===== src/rtl/pipe_pkg.sv =====
// Shared definitions for the 5-stage pipeline control slice: instruction field
// positions, NOP, forwarding-select encodings and opcode-class helpers.
package pipe_pkg;

  localparam int OP_MSB   = 31;
  localparam int OP_LSB   = 24;
  localparam int DEST_MSB = 23;
  localparam int DEST_LSB = 20;
  localparam int SRC1_MSB = 19;
  localparam int SRC1_LSB = 16;
  localparam int SRC2_MSB = 15;
  localparam int SRC2_LSB = 12;

  localparam logic [31:0] NOP = 32'h0;

  localparam logic [1:0] FWD_RF = 2'd0;
  localparam logic [1:0] FWD_E  = 2'd1;
  localparam logic [1:0] FWD_M  = 2'd2;
  localparam logic [1:0] FWD_W  = 2'd3;

  typedef enum logic [1:0] {
    UPD_NORMAL,
    UPD_STALL,
    UPD_FLUSH,
    UPD_FREEZE
  } upd_e;

  function automatic logic [7:0] op_of(input logic [31:0] ins);
    return ins[OP_MSB:OP_LSB];
  endfunction

  function automatic logic [3:0] dest_of(input logic [31:0] ins);
    return ins[DEST_MSB:DEST_LSB];
  endfunction

  function automatic logic [3:0] src1_of(input logic [31:0] ins);
    return ins[SRC1_MSB:SRC1_LSB];
  endfunction

  function automatic logic [3:0] src2_of(input logic [31:0] ins);
    return ins[SRC2_MSB:SRC2_LSB];
  endfunction

  function automatic logic writes_reg(input logic [31:0] ins);
    logic [7:0] op;
    op = op_of(ins);
    return (op[5:3] != 3'b000) && (op[6:3] != 4'b1000);
  endfunction

  function automatic logic is_load(input logic [31:0] ins);
    logic [7:0] op;
    op = op_of(ins);
    return op[6:3] == 4'b1001;
  endfunction

  function automatic logic is_store(input logic [31:0] ins);
    logic [7:0] op;
    op = op_of(ins);
    return op[6:3] == 4'b1000;
  endfunction

  function automatic logic uses_src1(input logic [31:0] ins);
    logic [7:0] op;
    op = op_of(ins);
    return op[2];
  endfunction

  function automatic logic uses_src2(input logic [31:0] ins);
    return op_of(ins) != 8'h00;
  endfunction

endpackage


===== src/rtl/pipe_hazard_unit.sv =====
// Combinational load-use stall and D-operand forwarding selects from the
// registered D/E/M/W opcodes; zero latency, no flow control of its own.
module pipe_hazard_unit
  import pipe_pkg::*;
#(
  parameter int ZERO_REG = 1
) (
  input  logic [31:0] opcode_D,
  input  logic [31:0] opcode_E,
  input  logic [31:0] opcode_M,
  input  logic [31:0] opcode_W,
  output logic        stall,
  output logic [1:0]  fwd_sel_a,
  output logic [1:0]  fwd_sel_b
);

  function automatic logic dest_hit(input logic [31:0] stage, input logic [3:0] src);
    return writes_reg(stage) && (dest_of(stage) == src) &&
           !((ZERO_REG != 0) && (src == 4'd0));
  endfunction

  // A load in E has no result yet, so it falls through to older stages.
  function automatic logic [1:0] pick(input logic [3:0] src);
    if (dest_hit(opcode_E, src) && !is_load(opcode_E)) return FWD_E;
    else if (dest_hit(opcode_M, src))                   return FWD_M;
    else if (dest_hit(opcode_W, src))                   return FWD_W;
    else                                                return FWD_RF;
  endfunction

  always_comb begin
    fwd_sel_a = pick(src1_of(opcode_D));
    fwd_sel_b = pick(src2_of(opcode_D));
    stall     = is_load(opcode_E) && writes_reg(opcode_E) &&
                ((uses_src1(opcode_D) && dest_hit(opcode_E, src1_of(opcode_D))) ||
                 (uses_src2(opcode_D) && dest_hit(opcode_E, src2_of(opcode_D))));
  end

endmodule


===== src/rtl/pipe_ctrl.sv =====
// Pipeline control: owns ip and D/E/M/W opcodes; freeze > flush > stall > advance.
// Fetch-to-W latency 4 cycles plus one per stall/freeze; PIPE_CTRL_PERF_EN adds saturating counters.
module pipe_ctrl
  import pipe_pkg::*;
#(
  parameter int                 IADDR_W   = 8,
  parameter logic [IADDR_W-1:0] RESET_VEC = '0,
  parameter int                 ZERO_REG  = 1,
  parameter int                 CNT_W     = 32
) (
  input  logic               clk,
  input  logic               reset,
  input  logic [31:0]        instr,
  output logic [IADDR_W-1:0] imem_addr,
  output logic               imem_rden,
  input  logic               branch_taken,
  input  logic [IADDR_W-1:0] branch_target,
  input  logic               ex_busy,
  output logic [31:0]        opcode_D,
  output logic [31:0]        opcode_E,
  output logic [31:0]        opcode_M,
  output logic [31:0]        opcode_W,
  output logic [1:0]         fwd_sel_a,
  output logic [1:0]         fwd_sel_b,
  output logic               stall,
  output logic               freeze,
  output logic               flush,
  output logic [CNT_W-1:0]   cnt_cycles,
  output logic [CNT_W-1:0]   cnt_stall,
  output logic [CNT_W-1:0]   cnt_flush
);

  logic [IADDR_W-1:0] ip;
  logic               stall_raw;
  upd_e               upd;

  pipe_hazard_unit #(.ZERO_REG(ZERO_REG)) u_hazard (
    .opcode_D  (opcode_D),
    .opcode_E  (opcode_E),
    .opcode_M  (opcode_M),
    .opcode_W  (opcode_W),
    .stall     (stall_raw),
    .fwd_sel_a (fwd_sel_a),
    .fwd_sel_b (fwd_sel_b)
  );

  always_comb begin
    upd = UPD_NORMAL;
    if (ex_busy)           upd = UPD_FREEZE;
    else if (branch_taken) upd = UPD_FLUSH;
    else if (stall_raw)    upd = UPD_STALL;
  end

  assign freeze    = ex_busy;
  assign flush     = branch_taken & ~ex_busy;
  assign stall     = (upd == UPD_STALL);
  assign imem_rden = ~(freeze | stall);
  assign imem_addr = ip;

  always_ff @(posedge clk or posedge reset) begin
    if (reset) begin
      ip       <= RESET_VEC;
      opcode_D <= NOP;
      opcode_E <= NOP;
      opcode_M <= NOP;
      opcode_W <= NOP;
    end else begin
      opcode_W <= opcode_M;
      case (upd)
        UPD_FREEZE: opcode_M <= NOP;
        UPD_FLUSH: begin
          ip       <= branch_target;
          opcode_D <= NOP;
          opcode_E <= NOP;
          opcode_M <= opcode_E;
        end
        UPD_STALL: begin
          opcode_E <= NOP;
          opcode_M <= opcode_E;
        end
        default: begin
          ip       <= ip + {{(IADDR_W-1){1'b0}}, 1'b1};
          opcode_D <= instr;
          opcode_E <= opcode_D;
          opcode_M <= opcode_E;
        end
      endcase
    end
  end

`ifdef PIPE_CTRL_PERF_EN
  localparam logic [CNT_W-1:0] CNT_MAX = '1;
  localparam logic [CNT_W-1:0] CNT_ONE = {{(CNT_W-1){1'b0}}, 1'b1};

  logic [CNT_W-1:0] cyc_q, stl_q, fls_q;

  always_ff @(posedge clk or posedge reset) begin
    if (reset) begin
      cyc_q <= '0;
      stl_q <= '0;
      fls_q <= '0;
    end else begin
      if (cyc_q != CNT_MAX)                      cyc_q <= cyc_q + CNT_ONE;
      if ((stall | freeze) && (stl_q != CNT_MAX)) stl_q <= stl_q + CNT_ONE;
      if (flush && (fls_q != CNT_MAX))           fls_q <= fls_q + CNT_ONE;
    end
  end

  assign cnt_cycles = cyc_q;
  assign cnt_stall  = stl_q;
  assign cnt_flush  = fls_q;
`else
  assign cnt_cycles = '0;
  assign cnt_stall  = '0;
  assign cnt_flush  = '0;
`endif

endmodule


===== config.mk =====
export PLATFORM = ihp-sg13g2
export DESIGN_NAME = pipe_ctrl
export DESIGN_NICKNAME = d
export VERILOG_FILES = /design/src/rtl/pipe_pkg.sv /design/src/rtl/pipe_hazard_unit.sv /design/src/rtl/pipe_ctrl.sv
export SDC_FILE = /design/constraint.sdc
export NUM_CORES = 1
export LEC_CHECK = 0
export BUFFER_PORTS_ARGS = -buffer_cell sg13g2_buf_2
export CAP_MARGIN = 25
export CORE_AREA = 20 20 196 199
export DETAILED_ROUTE_END_ITERATION = 10
export DIE_AREA = 0 0 216 219
export PLACE_DENSITY = 0.59
export RECOVER_POWER = 100
export SYNTH_ARGS = -nofsm -noshare
export SYNTH_HDL_FRONTEND = slang
export SYNTH_HIERARCHICAL = 1
export SYNTH_SLANG_ARGS = --single-unit
export TNS_END_PERCENT = 20

===== constraint.sdc =====
create_clock -name clk -period 3.13 [get_ports clk]
set_clock_uncertainty 0.1 [all_clocks]
set_input_delay 0.1565 -clock clk [delete_from_list [all_inputs] [get_ports clk]]
set_output_delay 0.1565 -clock clk [all_outputs]
set_load 0.005 [all_outputs]

==> flow_summary.ini <==
[run_status]
status = finished with violations
violations = fanout limit

[synthesis]
synth.yosys.warnings = 4
synth.most_common_cell = dfrbpq_1
ys_ff_latch = 136
synth_top_cell_area_share_pct = 62.6
synth_cell_types = 32
synth.area.top_cells = dfrbpq_1 63%, buf_1 7.0%, o21ai_1 3.9%
syn_avg_cell_area_um2 = 18.5
synth_common_cells = 136 x dfrbpq_1, 102 x buf_1, 59 x inv_1
synth_area_mm2 = 0.0107
seq_area_frac_synth_pct = 62.6
synthFlopType = dfrbpq_1
synth_top_cell_by_area = dfrbpq_1
postSynthCellCount = 577

[clocking]
clk_pin_slew_ns = 0.03
cts_buffer_depth = 3
ctsResizeCount = 0
root_buffer = buf_8
cts_tree = done
worstSkewPairLatency_ns = 0.37
htree_levels = 5
numCtsBuffers = 49
cts_sinks = 136

[drt]
wl_metal2_mm = 14.4
drt_iter0_drc = 214
drc_errors = 0
drt-vias-per-instance = 5.18
routed-wl-metal3_mm = 11.3
ant_nets = 0
vias = 4597
firstDrtPassIters = 4
routedWlPerCell_um = 29.7
drt_wl_total_mm = 26.3
wl_metal4_um = 624

[timing]
slew_violations = 0
period_share_pct = 80.2
max_clock_freq_mhz = 398
fin_tns_setup_ns = 0
setup_viol = 0
fanout_violations = 1
hold_violations = 0
rsz0062_at_grt = false
fin_crit_ns = 2.51
worst_pin_slew_ns = 0.443
slew_headroom_pct = 82.3

[grt]
grt_remaining_overflow = 0
grt_use_total_pct = 7.30
grt_max_degree = 17
grt_pass1_vias = 4777
grt_pass1_wl_mm = 38.2
antenna_found_initial = 0

[power]
leakage_nw = 1110
p_per_area_mw_per_mm2 = 353
vdd_drop_max_mv = 8.76

[floorplanning]
core_mm2 = 0.0305
dieArea_mm2 = 0.0473
die_h_um = 219
dieWidth_um = 216
fp-row-count = 46
io_pins = 284
tapCellCount = 0
start_util_pct = 34.9

[worst_hold_path]
hp-start = branch_taken
min_path_type = in -> reg

[worst_setup_path]
startpoint = opcode_D[16]
slowest_delay_ns = 0.19
critical_path_class = reg -> out
r2r_start = opcode_D[16]
critical_path.top_delay_family = simple AND/OR/NAND/NOR gates
worstPathRequired_ns = 2.87
cp_max_fo = 8
cp.arrival_ns = 2.25
startpoint_type = flip-flop
path_buf_inv = 5
crit_slowest_cell = dfrbpq_1
critPathCaptureType = output port
worstPathCellList = buf_1 > nor4_1 > nor3_1 > nand4_1 > a221oi_1 > buf_1 > nor2b_1 > or2_1 > inv_1 > buf_1 > buf_1
crit_path_frequent_cell = buf_1

[placed_design]
gp_congestion = 0.635
dpl.hpwl_mm = 21.3
port_buffers = 187

[layout]
nets = 925
utilization_pct = 46.6
antenna_cells = 0
syn2layout_area_growth_pct = 33.5
final_layout_size_suffix_gt1_share_pct = 10.4

[run]
drv_cap = 0
## per-stage QoR
step                setup WS [ns]  area (um2)  hold slack (ns)  instances  power [mW]
CTS                         0.725       14500          0.00349        887        5.08
global placement            0.915       12300           0.0936        790        2.89
detailed placement          0.840       12300           0.0940        790        2.89
finish                      0.619       14200           0.0109        887        5.02
global route                0.373       14200         -0.00573        887        5.19
floorplan                   0.343       11300            0.100        672        2.77
## where the power goes
group	switching, mW	internal (mW)	total [mW]
Sequential	0.0625	2.49	2.55
Combinational	0.184	0.149	0.333
Clock	0.617	1.52	2.14
## placed cells by master, fill, tap and decap left out, types with 12 or more instances in the layout
master,synthesis,final
buf_1,102,196
buf_16,1,16
buf_2,5,43
nor3_1,12,14
dlygate4sd3_1,0,40
dfrbpq_1,136,136
nor2_1,12,12
nand2_1,34,34
inv_1,59,68
buf_8,10,33
a22oi_1,38,38
nor2b_1,33,34
tielo,1,96
xor2_1,16,16
o21ai_1,46,46
nand3_1,24,24
## area by class of cell
| type | instances | area (um2) |
|---|---|---|
| Clock buffer | 49 | 1500 |
| Tie cell | 96 | 697 |
| Clock inverter | 8 | 43.5 |
| Multi-Input combinational cell | 259 | 2520 |
| Inverter | 60 | 327 |
| Sequential cell | 136 | 6660 |
| Fill cell | 1826 | 16300 |
| Timing Repair Buffer | 279 | 2470 |
## cells by family after synthesis
| logic type | count (synthesis) | share of synthesized area [%] |
|---|---|---|
| buffers and inverters | 181 | 13.5 |
| and+or+nand+nor | 148 | 12.4 |
| DFF | 136 | 62.6 |
| AOI/OAI and AO/OA | 90 | 8.52 |
| xor gates and xnor gates | 20 | 2.73 |
| muxes | 1 | 0.170 |
| other | 1 | 0.0681 |
## what timing repair did
| action | in CTS | in global routing |
|---|---|---|
| hold buffers | 40 | 0 |
| hold endpoints to repair | 40 | 0 |
| setup buffers | 0 | 0 |
## layer usage
metal,share of wire [%],GRT usage [%],vias up
Metal2,55,18.5,2087
Metal5,0,0,-
Metal3,43,11.3,73
Metal1,-,-,2437
Metal4,2.4,0.254,0
## flip-flops by register name, summed over array words and instances (netlist names)
name and cells:
imem_addr 8, opcode_D 32, opcode_E 32, opcode_M 32, opcode_W 32
## final timing paths
path,endpoint,slack (ns),cells past startpoint
min,imem_addr[1],0.01,3
max in group asynchronous,opcode_E[5],2.12,5
min in group asynchronous,opcode_E[10],0.20,3
max,imem_rden,0.62,11
min reg2reg,opcode_W[18],0.10,0
max reg2reg,opcode_D[25],0.69,14
## worst min-delay path, delay by kind of cell
| kind | cells | cell delay [ns] |
|---|---|---|
| buffers and inverters | 1 | 0.10 |
| AO/OA/AOI/OAI | 2 | 0.18 |
(Power assumes the default switching activity.)
